File: config.mk
export PLATFORM = asap7
export DESIGN_NAME = skel_frame_engine_flat
export DESIGN_NICKNAME = d
export VERILOG_FILES = /design/src/rtl/skel_frame_engine_if.sv /design/src/rtl/skel_frame_engine.sv /design/src/flat_wrapper.sv
export SDC_FILE = /design/constraint.sdc
export NUM_CORES = 1
export LEC_CHECK = 0
export BUFFER_PORTS_ARGS = -buffer_cell BUFx2_ASAP7_75t_R
export CAP_MARGIN = 15
export CORE_MARGIN = 2
export CORE_UTILIZATION = 43
export CORNER = TC
export DETAILED_ROUTE_END_ITERATION = 6
export PLACE_DENSITY = 0.72
export RECOVER_POWER = 100
export SLEW_MARGIN = 30
export SYNTH_ARGS = -nofsm -noshare
export SYNTH_HDL_FRONTEND = slang
export SYNTH_SLANG_ARGS = --single-unit
File: constraint.sdc
# times in ps, capacitances in fF
create_clock -name clk -period 650 [get_ports clk]
set_input_delay 0 -clock clk [delete_from_list [all_inputs] [get_ports clk]]
set_output_delay 0 -clock clk [all_outputs]
set_load 1 [all_outputs]
File: src/rtl/skel_frame_engine_if.sv
// skel_frame_engine_if: stream, control and status bundle for the thinning engine.
// slave = engine side, master = pixel source / sink side.
interface skel_frame_engine_if #(
  parameter int PIXEL_W = 8,
  parameter int PASS_W  = 8
);
  logic               start;
  logic               in_valid;
  logic               in_ready;
  logic [PIXEL_W-1:0] in_data;
  logic               out_valid;
  logic               out_ready;
  logic [PIXEL_W-1:0] out_data;
  logic               busy;
  logic               done;
  logic [PASS_W-1:0]  pass_count;
  logic               limit_hit;

  modport slave (
    input  start, in_valid, in_data, out_ready,
    output in_ready, out_valid, out_data, busy, done, pass_count, limit_hit
  );

  modport master (
    output start, in_valid, in_data, out_ready,
    input  in_ready, out_valid, out_data, busy, done, pass_count, limit_hit
  );
endinterface

File: src/rtl/skel_frame_engine.sv
// skel_frame_engine: loads a binary frame, runs Zhang-Suen thinning until a
// pass deletes nothing, then streams the skeleton out in raster order.
// Optional macro SKEL_PASS_LIMIT_EN: stop thinning after MAX_PASSES passes
// and flag it on limit_hit; without it limit_hit stays 0.
module skel_frame_engine #(
  parameter int WIDTH      = 8,
  parameter int HEIGHT     = 8,
  parameter int PIXEL_W    = 8,
  parameter int THRESH     = 128,
  parameter int PASS_W     = 8,
  parameter int MAX_PASSES = 16
) (
  input  logic               clk,
  input  logic               rst_n,
  skel_frame_engine_if.slave bus
);
  localparam int N  = WIDTH * HEIGHT;
  localparam int AW = (N > 1)      ? $clog2(N)      : 1;
  localparam int CW = (WIDTH > 1)  ? $clog2(WIDTH)  : 1;
  localparam int RW = (HEIGHT > 1) ? $clog2(HEIGHT) : 1;
`ifdef SKEL_PASS_LIMIT_EN
  localparam bit LIMIT_EN = 1'b1;
`else
  localparam bit LIMIT_EN = 1'b0;
`endif

  typedef enum logic [2:0] {S_IDLE, S_LOAD, S_SCAN, S_APPLY, S_EVAL, S_OUT} state_t;

  state_t              r_state, w_next;
  logic [N-1:0]        r_frame, r_mark;
  logic [AW-1:0]       r_addr, w_addr_nxt;
  logic [CW-1:0]       r_col, w_col_nxt;
  logic [RW-1:0]       r_row, w_row_nxt;
  logic [3:0]          r_step;
  logic [7:0]          r_nbv;
  logic                r_sub, r_chg, r_limit, r_done;
  logic [PASS_W-1:0]   r_pass, w_pass_nxt;

  logic                w_last, w_pix, w_pix_done, w_limit_reach;
  logic                w_in_ready, w_out_valid, w_busy;
  int                  w_dr, w_dc, w_nr, w_nc;
  logic [AW-1:0]       w_nidx;
  logic                w_nb_in;
  logic [3:0]          w_b, w_a;
  logic                w_sub_ok, w_mark;

  assign w_last     = (r_addr == AW'(N - 1));
  assign w_pix      = r_frame[r_addr];
  // Background pixels finish in their first cycle; foreground ones after the evaluate step.
  assign w_pix_done = ((r_step == 4'd0) && !w_pix) || (r_step == 4'd8);
  assign w_pass_nxt = (&r_pass) ? r_pass : r_pass + 1'b1;
  assign w_limit_reach = LIMIT_EN && (w_pass_nxt == PASS_W'(MAX_PASSES));

  // Raster address successor, wrapping to 0 after the last pixel.
  always_comb begin
    w_addr_nxt = w_last ? '0 : r_addr + 1'b1;
    w_col_nxt  = r_col + 1'b1;
    w_row_nxt  = r_row;
    if (r_col == CW'(WIDTH - 1)) begin
      w_col_nxt = '0;
      w_row_nxt = (r_row == RW'(HEIGHT - 1)) ? '0 : r_row + 1'b1;
    end
  end

  // Neighbour fetch: step 0..7 walks P2..P9 clockwise from north; off-frame reads 0.
  always_comb begin
    w_dr = 0;
    w_dc = 0;
    case (r_step[2:0])
      3'd0: begin w_dr = -1; w_dc =  0; end
      3'd1: begin w_dr = -1; w_dc =  1; end
      3'd2: begin w_dr =  0; w_dc =  1; end
      3'd3: begin w_dr =  1; w_dc =  1; end
      3'd4: begin w_dr =  1; w_dc =  0; end
      3'd5: begin w_dr =  1; w_dc = -1; end
      3'd6: begin w_dr =  0; w_dc = -1; end
      default: begin w_dr = -1; w_dc = -1; end
    endcase
    w_nr    = int'(r_row) + w_dr;
    w_nc    = int'(r_col) + w_dc;
    w_nidx  = AW'(w_nr * WIDTH + w_nc);
    w_nb_in = 1'b0;
    if (w_nr >= 0 && w_nr < HEIGHT && w_nc >= 0 && w_nc < WIDTH)
      w_nb_in = r_frame[w_nidx];
  end

  // Deletion test: B = neighbour count, A = 0->1 transitions around P2..P9,P2.
  always_comb begin
    w_b = '0;
    w_a = '0;
    for (int i = 0; i < 8; i++) begin
      w_b = w_b + {3'b000, r_nbv[i]};
      if (!r_nbv[i] && r_nbv[(i + 1) % 8]) w_a = w_a + 4'd1;
    end
    if (r_sub)
      w_sub_ok = !(r_nbv[0] & r_nbv[2] & r_nbv[6]) && !(r_nbv[0] & r_nbv[4] & r_nbv[6]);
    else
      w_sub_ok = !(r_nbv[0] & r_nbv[2] & r_nbv[4]) && !(r_nbv[2] & r_nbv[4] & r_nbv[6]);
    w_mark = (w_b >= 4'd2) && (w_b <= 4'd6) && (w_a == 4'd1) && w_sub_ok;
  end

  // State register.
  always_ff @(posedge clk or negedge rst_n) begin
    if (!rst_n) r_state <= S_IDLE;
    else        r_state <= w_next;
  end

  // Next-state and handshake outputs.
  always_comb begin
    w_next      = r_state;
    w_in_ready  = 1'b0;
    w_out_valid = 1'b0;
    w_busy      = 1'b1;
    case (r_state)
      S_IDLE: begin
        w_busy = 1'b0;
        if (bus.start) w_next = S_LOAD;
      end
      S_LOAD: begin
        w_in_ready = 1'b1;
        if (bus.in_valid && w_last) w_next = S_SCAN;
      end
      S_SCAN:  if (w_pix_done && w_last) w_next = S_APPLY;
      S_APPLY: if (w_last) w_next = r_sub ? S_EVAL : S_SCAN;
      S_EVAL: begin
        if (!r_chg || w_limit_reach) w_next = S_OUT;
        else                         w_next = S_SCAN;
      end
      S_OUT: begin
        w_out_valid = 1'b1;
        if (bus.out_ready && w_last) w_next = S_IDLE;
      end
      default: w_next = S_IDLE;
    endcase
  end

  // Datapath: frame/mark buffers, address walk, pass bookkeeping.
  always_ff @(posedge clk or negedge rst_n) begin
    if (!rst_n) begin
      r_frame <= '0;
      r_mark  <= '0;
      r_addr  <= '0;
      r_col   <= '0;
      r_row   <= '0;
      r_step  <= '0;
      r_nbv   <= '0;
      r_sub   <= 1'b0;
      r_chg   <= 1'b0;
      r_limit <= 1'b0;
      r_done  <= 1'b0;
      r_pass  <= '0;
    end else begin
      r_done <= 1'b0;
      case (r_state)
        S_IDLE: begin
          r_addr <= '0;
          r_col  <= '0;
          r_row  <= '0;
          r_step <= '0;
          r_sub  <= 1'b0;
          r_chg  <= 1'b0;
          // Status from the previous frame stays visible until the next start.
          if (bus.start) begin
            r_pass  <= '0;
            r_limit <= 1'b0;
          end
        end
        S_LOAD: if (bus.in_valid) begin
          r_frame[r_addr] <= (bus.in_data >= PIXEL_W'(THRESH));
          r_mark[r_addr]  <= 1'b0;
          r_addr <= w_addr_nxt;
          r_col  <= w_col_nxt;
          r_row  <= w_row_nxt;
        end
        S_SCAN: begin
          if (r_step == 4'd8 && w_mark) begin
            r_mark[r_addr] <= 1'b1;
            r_chg          <= 1'b1;
          end
          if (w_pix_done) begin
            r_step <= '0;
            r_addr <= w_addr_nxt;
            r_col  <= w_col_nxt;
            r_row  <= w_row_nxt;
          end else begin
            r_nbv[r_step[2:0]] <= w_nb_in;
            r_step <= r_step + 4'd1;
          end
        end
        S_APPLY: begin
          // Deletions land only here, so a subiteration sees a frozen frame.
          if (r_mark[r_addr]) r_frame[r_addr] <= 1'b0;
          r_mark[r_addr] <= 1'b0;
          r_addr <= w_addr_nxt;
          r_col  <= w_col_nxt;
          r_row  <= w_row_nxt;
          if (w_last && !r_sub) r_sub <= 1'b1;
        end
        S_EVAL: begin
          r_pass <= w_pass_nxt;
          if (r_chg) begin
            r_chg <= 1'b0;
            r_sub <= 1'b0;
            if (w_limit_reach) r_limit <= 1'b1;
          end
        end
        S_OUT: if (bus.out_ready) begin
          r_addr <= w_addr_nxt;
          r_col  <= w_col_nxt;
          r_row  <= w_row_nxt;
          if (w_last) r_done <= 1'b1;
        end
        default: ;
      endcase
    end
  end

  assign bus.in_ready   = w_in_ready;
  assign bus.out_valid  = w_out_valid;
  assign bus.out_data   = {PIXEL_W{w_pix}};
  assign bus.busy       = w_busy;
  assign bus.done       = r_done;
  assign bus.pass_count = r_pass;
  assign bus.limit_hit  = r_limit;
endmodule

File: src/flat_wrapper.sv
// flat-port wrapper written by rule: the top's interface ports become plain ports
module skel_frame_engine_flat 
#(
  parameter int WIDTH      = 8,
  parameter int HEIGHT     = 8,
  parameter int PIXEL_W    = 8,
  parameter int THRESH     = 128,
  parameter int PASS_W     = 8,
  parameter int MAX_PASSES = 16
)
  (clk, rst_n, bus_start, bus_in_valid, bus_in_data, bus_out_ready, bus_in_ready, bus_out_valid, bus_out_data, bus_busy, bus_done, bus_pass_count, bus_limit_hit);
  skel_frame_engine_if #(.PIXEL_W(PIXEL_W), .PASS_W(PASS_W)) bus_i ();
  input  logic clk;
  input  logic rst_n;
  input wire logic [$bits(bus_i.start)-1:0] bus_start;
  input wire logic [$bits(bus_i.in_valid)-1:0] bus_in_valid;
  input wire logic [$bits(bus_i.in_data)-1:0] bus_in_data;
  input wire logic [$bits(bus_i.out_ready)-1:0] bus_out_ready;
  output wire logic [$bits(bus_i.in_ready)-1:0] bus_in_ready;
  output wire logic [$bits(bus_i.out_valid)-1:0] bus_out_valid;
  output wire logic [$bits(bus_i.out_data)-1:0] bus_out_data;
  output wire logic [$bits(bus_i.busy)-1:0] bus_busy;
  output wire logic [$bits(bus_i.done)-1:0] bus_done;
  output wire logic [$bits(bus_i.pass_count)-1:0] bus_pass_count;
  output wire logic [$bits(bus_i.limit_hit)-1:0] bus_limit_hit;
  assign bus_i.start = bus_start;
  assign bus_i.in_valid = bus_in_valid;
  assign bus_i.in_data = bus_in_data;
  assign bus_i.out_ready = bus_out_ready;
  assign bus_in_ready = bus_i.in_ready;
  assign bus_out_valid = bus_i.out_valid;
  assign bus_out_data = bus_i.out_data;
  assign bus_busy = bus_i.busy;
  assign bus_done = bus_i.done;
  assign bus_pass_count = bus_i.pass_count;
  assign bus_limit_hit = bus_i.limit_hit;
  skel_frame_engine #(.WIDTH(WIDTH), .HEIGHT(HEIGHT), .PIXEL_W(PIXEL_W), .THRESH(THRESH), .PASS_W(PASS_W), .MAX_PASSES(MAX_PASSES)) u_core (.clk(clk), .rst_n(rst_n), .bus(bus_i));
endmodule
==> results of run 1 <==
## Yosys cell counts (all sizes together) (3+ instances only)
library cell,count,area share
AND2,114,0.055
AND3,180,0.086
AND4,55,0.031
AND5,9,0.0057
AO21,75,0.037
AO22,6,0.0043
AO221,16,0.013
AO222,6,0.0057
AO32,11,0.0070
AOI21,43,0.027
AOI211,6,0.0057
AOI22,7,0.0056
AOI221,5,0.0056
BUF,134,0.060
DFFASRHQN,166,0.34
FA,5,0.0056
INV,162,0.039
NAND2,140,0.067
NAND3,6,0.0053
NOR2,34,0.017
OA21,95,0.053
OA211,38,0.024
OA31,3,0.0036
OAI21,13,0.0083
OR2,14,0.0067
OR3,96,0.046
OR4,21,0.012
XNOR2,8,0.0070
XOR2,4,0.0035
## critical path, cell delays in order, from the launching register on
cell and delay, ps:
DFFASRHQNx1 86, FAx1 73, XOR2x2 47, FAx1 83, OA21x2 44, AOI21x1 12
OR5x1 24, AND5x1 41, AO21x2 24, BUFx6f 28, AND4x1 51, OA21x2 23
## through the flow
stage	util	worst slack, ps	power, mW	area (sq um)
2_1_floorplan	-	121	1.34	190
3_3_place_gp	0.451	81.1	1.43	187
3_5_place_dp	0.451	75.5	1.44	187
4_1_cts	0.466	70.5	1.70	194
5_1_grt	0.466	28.3	1.76	194
6_report	0.466	49.5	1.71	194
## flip-flops by register name, summed over array words and instances (netlist names)
signal / cells
u_core.r_frame: 64
u_core.r_mark: 64
u_core.bus.pass_count: 8
u_core.r_nbv: 8
u_core.r_addr: 6
u_core.r_step: 4
u_core.r_col: 3
u_core.r_row: 3
u_core.r_state: 3
u_core.bus.done: 1
u_core.r_chg: 1
u_core.r_sub: 1
## where the power goes
| group | leakage, nW | switching (mW) | internal, mW | total [mW] |
|---|---|---|---|---|
| Sequential | 26.4 | 0.0521 | 0.272 | 0.324 |
| Combinational | 122 | 0.709 | 0.418 | 1.13 |
| Clock | 6.86 | 0.123 | 0.133 | 0.255 |
## final timing paths
| check | depth (start not counted) | to | slack, ps |
|---|---|---|---|
| max | 11 | u_core.r_mark[22]$_DFFE_PN0P_ | 49 |
| min | 6 | u_core.r_state[1]$_DFFE_PN0P_ | 6 |
| max reg2reg | 11 | u_core.r_mark[22]$_DFFE_PN0P_ | 49 |
| min reg2reg | 1 | u_core.r_frame[36]$_DFFE_PN0P_ | 62 |
| max in group asynchronous | 6 | u_core.r_frame[53]$_DFFE_PN0P_ | 457 |
| min in group asynchronous | 6 | u_core.r_mark[52]$_DFFE_PN0P_ | 79 |
## repair_timing
| action | 4_1_cts | 5_1_grt |
|---|---|---|
| endpoints found under the hold margin | 98 | 1 |
| endpoints found under the setup margin | 0 | 0 |
| hold buffers | 14 | 1 |
## layer usage
| layer | GRT usage | vias up | wire (microns) |
|---|---|---|---|
| M4 | 0.0175 | 97 | 608 |
| M6 | 0 | 0 | 0 |
| M7 | 0 | - | 0 |
| M3 | 0.188 | 1191 | 2360 |
| M5 | 0.0194 | 0 | 110 |
| M2 | 0.204 | 8088 | 1500 |
| M1 | - | 5173 | - |
## final cells by class
class / count / area (sq um)
Sequential cell: 166 / 62.9
Timing Repair Buffer: 61 / 4.91
Clock inverter: 9 / 1.24
Clock buffer: 21 / 3.99
Fill cell: 2156 / 222
Inverter: 162 / 7.13
Tap cell: 150 / 4.37
Tie cell: 167 / 7.30
Multi-Input combinational cell: 1022 / 102
## cells by family after synthesis
family | after synthesis | share of synthesized area
other | 2 | 0.000479
DFF | 166 | 0.344
xor gates and xnor gates | 12 | 0.0105
adders and majority gates | 6 | 0.00630
AOI/OAI and AO/OA | 331 | 0.206
buffers and inverters | 296 | 0.0987
and+or+nand+nor | 673 | 0.334
==> impl_metrics.json, run 1 <==
{
  "layout_commonest_cell": "AND3x1",
  "vias": 14500,
  "slew_viol_final": 168,
  "die_y_microns": 24.6,
  "crit_path_start": "u_core.r_nbv[0]$_DFFE_PN0P_",
  "track_usage": 0.0886,
  "postCtsSetupRepairBufs": 0,
  "synth_warnings": 1,
  "hold_path.startpoint": "bus_in_valid",
  "layout_common_cells": "AND3x1 (180), DFFASRHQNx1 (166), TIEHIx1 (166)",
  "async_flop_share": 1.00,
  "clock_sinks": 166,
  "dr.pass1.iters": 6,
  "setup_violations": 0,
  "fin_nets": 1615,
  "fmax_ghz": 1.67,
  "syn_area_sq_um": 183,
  "ir_drop_uv": 4040,
  "rsz0062_at_grt": "false",
  "outcome": "complete, but fails checks",
  "routed_wl_microns": 4580,
  "cp.arrival_ps": 669,
  "avgSynthCellArea_sq_um": 0.123,
  "skew_ps": 8.07,
  "cts-root-buf": "BUFx4",
  "drc": 0,
  "timing.final.crit_share": 0.924,
  "grt_start_max_net_pins": 109,
  "tns_ps": 0,
  "hold_viol": 0,
  "power_leakage_nw": 155,
  "start_util": 0.440,
  "area_growth_pct": 5.90,
  "h-tree-depth": 4,
  "wl_per_cell_microns": 2.60,
  "hold_ws_ps": 6.09,
  "grt-ovfl-total": 0,
  "ys.flop_type": "DFFASRHQNx1",
  "cp_max_fo": 64,
  "yosysUniqueCellTypes": 48,
  "cts_tree": "done",
  "tightestPinTransition_ps": 423,
  "rows": 75,
  "via_per_inst": 8.28,
  "cap_viol_max_count": 0,
  "max-slew-margin-rel": -0.323,
  "synthCells": 1486,
  "gp_congestion": 0.585,
  "io_pins": 34,
  "drive_above_1_share": 0.244,
  "cts.path.max_buffers": 2,
  "io_buffers": 25,
  "ys_seq_area_frac": 0.344,
  "clk_pin_slew_ps": 16,
  "violations": "slew limit",
  "drtAntennaViolNets": 0,
  "core_sq_um": 416,
  "p_per_area_mw_per_mm2": 8810,
  "placedCellCount": 1713,
  "die_w_microns": 24.6,
  "antenna_cells": 0,
  "grt_pass1_vias": 12700,
  "synth_seq_cells": 166,
  "startpoint_type": "flop",
  "dieArea_sq_um": 606,
  "grt_pass1_wl_microns": 6960,
  "r2r-start": "u_core.r_nbv[0]$_DFFE_PN0P_",
  "post-route-min-period_ps": 601,
  "cts_made_buffers": 17,
  "path_class": "reg -> reg",
  "clk_latency_ps": 90,
  "hold_class": "in -> reg",
  "hpwl_microns": 2870,
  "required_ps": 718,
  "final_cells": 1758,
  "end_kind": "flop",
  "drt_iter0_drc": 407
}
(Power assumes the default switching activity.)
==> inputs of run 2 (changes only) <==
--- a/config.mk
+++ b/config.mk
@@ -7,10 +7,12 @@
 export LEC_CHECK = 0
 export BUFFER_PORTS_ARGS = -buffer_cell BUFx2_ASAP7_75t_R
 export CAP_MARGIN = 15
+export CORE_ASPECT_RATIO = 1.1
 export CORE_MARGIN = 2
 export CORE_UTILIZATION = 43
 export CORNER = TC
 export DETAILED_ROUTE_END_ITERATION = 6
+export GPL_TIMING_DRIVEN = 0
 export PLACE_DENSITY = 0.72
 export RECOVER_POWER = 100
 export SLEW_MARGIN = 30
==> run 2 against run 1 <==
  * The flow finishes with violations (hold timing, slew limit)
  * First-iteration DRC count rose by 23%
  * Via count up 6.9%
  * Sequential share of layout area fell by 1.7 points
  * Critical path type unchanged
  * Worst setup slack worse by 3.9 ps
  * Clock skew increased by 0.80 ps
  * Wire length is 16% higher
  * Core utilization up 2.2 points
  * Hold slack got worse by 10 ps
==> impl_metrics.json, run 2 (same netlist as run 1, synthesis figures left out) <==
{
  "post-route-min-period_ps": 604,
  "hold_class": "in -> async",
  "clock_sinks": 166,
  "wl_per_cell_microns": 2.83,
  "path_class": "reg -> reg",
  "fin_area_sq_um": 204,
  "slew_viol_final": 76,
  "dieArea_sq_um": 606,
  "grt-ovfl-total": 0,
  "ff_latch_area_sq_um": 62.9,
  "startpoint_type": "flop",
  "cts_made_buffers": 17,
  "h-tree-depth": 4,
  "drc": 0,
  "rows": 79,
  "cp.arrival_ps": 665,
  "grt_pass1_wl_microns": 7770,
  "routed_wl_microns": 5320,
  "drtAntennaViolNets": 0,
  "via_per_inst": 8.28,
  "io_buffers": 25,
  "r2r-start": "u_core.r_nbv[0]$_DFFE_PN0P_",
  "layout_commonest_cell": "AND3x1",
  "required_ps": 710,
  "end_kind": "flop",
  "area_growth_pct": 11.6,
  "grt_start_max_net_pins": 76,
  "antenna_cells": 0,
  "dr.pass1.iters": 7,
  "power_leakage_nw": 169,
  "drive_above_1_share": 0.293,
  "cts.path.max_buffers": 2,
  "tns_ps": 0,
  "max-slew-margin-rel": -0.168,
  "hold_ws_ps": -4.39,
  "core_sq_um": 418,
  "cap_viol_max_count": 0,
  "vias": 15600,
  "cts_tree": "done",
  "ir_drop_uv": 3390,
  "rsz0062_at_grt": "false",
  "clk_latency_ps": 84,
  "p_per_area_mw_per_mm2": 9540,
  "multi_input_area_sq_um": 102,
  "cp_max_fo": 10,
  "fin_nets": 1726,
  "io_pins": 34,
  "track_usage": 0.103,
  "outcome": "complete, but fails checks",
  "hpwl_microns": 3920,
  "hold_viol": 2,
  "cts-root-buf": "BUFx8",
  "die_w_microns": 23.7,
  "fmax_ghz": 1.65,
  "timing.final.crit_share": 0.930,
  "crit_path_start": "u_core.r_nbv[0]$_DFFE_PN0P_",
  "gp_congestion": 0.648,
  "violations": "hold timing, slew limit",
  "power_mw": 1.95,
  "drt_iter0_drc": 502,
  "reg_top3": "u_core.r_frame: 64 flops, u_core.r_mark: 64 flops",
  "placed_area_sq_um": 197,
  "grt_pass1_vias": 13400,
  "layout_common_cells": "AND3x1 (180), DFFASRHQNx1 (166), TIEHIx1 (166)",
  "tightestPinTransition_ps": 374,
  "die_y_microns": 25.6,
  "n_fill_cell": 2204,
  "start_util": 0.437,
  "setup_violations": 0,
  "clk_pin_slew_ps": 14,
  "skew_ps": 8.87
}
[run 2: changes by cell type in the layout (fill, tap and decap cells not counted), sizes merged]
| cell | change |
|---|---|
| BUF | +118 |
| INV | -3 |
| CKINVDC | -2 |
[run 2: area by class of cell]
class / instances / share of cell area
Multi-Input combinational cell: 1022 / 0.499
Sequential cell: 166 / 0.309
Buffer: 134 / 0.0500
Tie cell: 167 / 0.0358
Inverter: 162 / 0.0350
Clock buffer: 28 / 0.0340
Tap cell: 158 / 0.0226
Timing Repair Buffer: 38 / 0.0137
Clock inverter: 4 / 0.00172
[run 2: metal layers]
layer	part of all wire	GRT usage	routed length, microns	vias to the layer above
M4	0.14	0.0285	724	172
M7	0.0032	0.00177	17	-
M6	0.0011	0.000599	6	6
M1	-	-	-	5396
M3	0.51	0.221	2710	1442
M2	0.31	0.220	1670	8526
M5	0.036	0.0296	191	10
[run 2: through the flow]
step                setup WS (ps)  hold WS (ps)  instances  utilization
finish                       45.5         -4.39       1879        0.488
global placement             72.9          24.3       1834        0.470
floorplan                     121         -21.2       1651            -
detailed placement           63.1          9.35       1836        0.472
global route                 25.2         0.401       1879        0.488
CTS                          58.1         0.232       1879        0.491
[run 2: what timing repair did]
item,in CTS,in global routing
endpoints found under the hold margin,187,0
setup buffers,0,0
resized for setup,0,0
hold buffers,11,0
[run 2: power by group]
part           leakage (nW)  switching [mW]  internal (mW)
Combinational           132           0.780          0.502
Sequential             26.4          0.0347          0.272
Clock                  11.1           0.133          0.223
Total                   169           0.948          0.997
[run 2: final timing paths]
path	endpoint	slack, ps	cells after the start
min in group clk	u_core.r_state[1]$_DFFE_PN0P_	6	6
max in group asynchronous	u_core.r_mark[34]$_DFFE_PN0P_	412	5
min	u_core.r_frame[10]$_DFFE_PN0P_	-4	4
max reg2reg	u_core.r_mark[57]$_DFFE_PN0P_	46	12
max	u_core.r_mark[57]$_DFFE_PN0P_	46	12
min reg2reg	u_core.r_frame[36]$_DFFE_PN0P_	66	1
[run 2: worst max-delay path, stage by stage, from the launching register on]
cell,delay (ps)
DFFASRHQNx1,86
FAx1,78
XOR2x2,49
FAx1,86
OA21x2,45
AOI21x1,12
OR5x1,23
AND5x1,43
AO21x1,21
BUFx2,32
BUFx2,41
AND4x1,36
OA21x2,23
==> inputs of run 3 (changes only) <==
--- a/config.mk
+++ b/config.mk
@@ -7,7 +7,6 @@
 export LEC_CHECK = 0
 export BUFFER_PORTS_ARGS = -buffer_cell BUFx2_ASAP7_75t_R
 export CAP_MARGIN = 15
-export CORE_ASPECT_RATIO = 1.1
 export CORE_MARGIN = 2
 export CORE_UTILIZATION = 43
 export CORNER = TC
==> run 3 against run 2 <==
  * The flow finishes with violations (slew limit)
  * Wire length is 1.2% lower
  * Worst setup slack improved by 11 ps
  * Die area about the same
  * Clock-buffer cell count down 5
  * Largest cell class unchanged
  * Highest routed layer unchanged
  * Maximum frequency is 1.8% higher
  * Critical endpoint unchanged
  * Non-clock buffer count grew 9
  * Hold slack gained 11 ps
==> impl_metrics.json, run 3 (same netlist as run 1, synthesis figures left out) <==
{
  "antenna_cells": 0,
  "slew_viol_final": 71,
  "hold_buffers": 16,
  "layout_commonest_cell": "AND3x1",
  "hold_class": "in -> async",
  "power_leakage_nw": 166,
  "cts_tree": "done",
  "via_per_inst": 8.19,
  "tightestPinTransition_ps": 364,
  "reg_top3": "u_core.r_frame: 64 flops, u_core.r_mark: 64 flops",
  "setup_violations": 0,
  "outcome": "complete, but fails checks",
  "hold_viol": 0,
  "power_mw": 1.86,
  "grt-ovfl-total": 0,
  "gp_congestion": 0.658,
  "grt_pass1_wl_microns": 7730,
  "track_usage": 0.101,
  "cpPeakStageDelay_ps": 88,
  "wl_per_cell_microns": 2.79,
  "crit_chain": "FAx1 -> XOR2x2 -> FAx1 -> OA21x2 -> AOI21x1 -> OR5x1 -> AND5x1 -> AO21x1 -> BUFx2 -> BUFx2 -> AND4x1 -> OA21x2",
  "grt_start_max_net_pins": 71,
  "rsz0062_at_grt": "false",
  "ff2ff_setup_slack_ps": 56,
  "startpoint_type": "flop",
  "timing.final.crit_share": 0.913,
  "crit_path_start": "u_core.r_nbv[0]$_DFFE_PN0P_",
  "post-route-min-period_ps": 594,
  "cp-endpoint": "u_core.r_mark[57]$_DFFE_PN0P_",
  "hold_ws_ps": 6.59,
  "end_kind": "flop",
  "vias": 15400,
  "routed_wl_microns": 5250,
  "drt_iter0_drc": 457,
  "dieArea_sq_um": 606,
  "clk_latency_ps": 93,
  "cp.depth": 12,
  "required_ps": 722,
  "cap_viol_max_count": 0,
  "r2r_cells": 12,
  "io_buffers": 25,
  "ir_drop_uv": 3480,
  "timing.rr.end": "u_core.r_mark[57]$_DFFE_PN0P_",
  "drc": 0,
  "fmax_ghz": 1.68,
  "wl_m2_microns": 1710,
  "die_w_microns": 24.6,
  "routed-wl-m3_microns": 2630,
  "postCtsSetupRepairBufs": 0,
  "grt_pass1_vias": 13100,
  "fin_nets": 1735,
  "wl_m4_microns": 765,
  "r2r-start": "u_core.r_nbv[0]$_DFFE_PN0P_",
  "io_pins": 34,
  "start_util": 0.440,
  "drive_above_1_share": 0.297,
  "cp_max_fo": 10,
  "dr.pass1.iters": 5,
  "layout_common_cells": "AND3x1 (180), BUFx2 (166), DFFASRHQNx1 (166), TIEHIx1 (166), INVx1 (160)",
  "tns_ps": 0,
  "cts-root-buf": "BUFx4",
  "area_growth_pct": 10.6,
  "cts_made_buffers": 17,
  "cp_num_buf_inv": 2,
  "violations": "slew limit",
  "cp.arrival_ps": 665,
  "hpwl_microns": 3870,
  "postCtsResizedCells": 0,
  "clk_pin_slew_ps": 17,
  "die_y_microns": 24.6,
  "critPathSlowestCell": "DFFASRHQNx1",
  "critPathTopFamily": "adder cells",
  "p_per_area_mw_per_mm2": 9180,
  "core_sq_um": 416,
  "h-tree-depth": 4,
  "cts.path.max_buffers": 2,
  "skew_ps": 7.47,
  "rows": 75,
  "max-slew-margin-rel": -0.139,
  "path_class": "reg -> reg",
  "clock_sinks": 166,
  "drtAntennaViolNets": 0
}
## run 3: cell count changes in the layout (fill, tap and decap cells not counted), sizes merged
cell,before,now
BUF,200,204
INV,166,171
## run 3: worst min path at each step
stage	endpoint	slack (ps)	depth (start not counted)
detailed placement	u_core.r_frame[10]$_DFFE_PN0P_	12	1
finish	u_core.r_frame[17]$_DFFE_PN0P_	7	7
global placement	u_core.bus.done$_DFF_PN0_	24	2
global route	u_core.r_frame[29]$_DFFE_PN0P_	3	7
CTS	u_core.r_frame[17]$_DFFE_PN0P_	4	5
floorplan	u_core.bus.done$_DFF_PN0_	-21	0
## run 3: final cells by class
class	instances	area (sq um)
well taps	150	4.37
fillers	2231	213
flip-flops and latches	166	62.9
inverters	162	7.13
plain buffers	134	10.2
tie cells	167	7.30
clock inverters	9	0.758
multi-input cells	1022	102
clock buffers	23	4.43
repair buffers	47	3.46
## run 3: report_power, final
part / switching (mW) / internal (mW)
Sequential: 0.0345 / 0.271
Combinational: 0.779 / 0.503
Clock: 0.124 / 0.146
## run 3: through the flow
stage / instance area, sq um / utilization / setup slack [ps] / cells
after detailed placement: 197 / 0.474 / 67.5 / 1828
after CTS: 204 / 0.490 / 60.0 / 1876
after floorplan: 190 / - / 121 / 1651
after global routing: 202 / 0.487 / 36.0 / 1880
final: 202 / 0.487 / 56.4 / 1880
after global placement: 196 / 0.472 / 74.2 / 1826
## run 3: worst register-to-register path, stage delays in order, from the launching register on
cell	delay (ps)
DFFASRHQNx1	88
FAx1	76
XOR2x2	48
FAx1	82
OA21x2	44
AOI21x1	13
OR5x1	24
AND5x1	42
AO21x1	22
BUFx2	32
BUFx2	43
AND4x1	38
OA21x2	23
## run 3: per-layer routing
| metal | part of all wire | GRT usage | up-vias |
|---|---|---|---|
| M1 | - | - | 5415 |
| M2 | 0.32 | 0.230 | 8451 |
| M3 | 0.50 | 0.208 | 1400 |
| M4 | 0.15 | 0.0314 | 121 |
| M5 | 0.026 | 0.0215 | 6 |
| M6 | 0.0015 | 0.000297 | 2 |
| M7 | 0.00095 | 0.000916 | - |
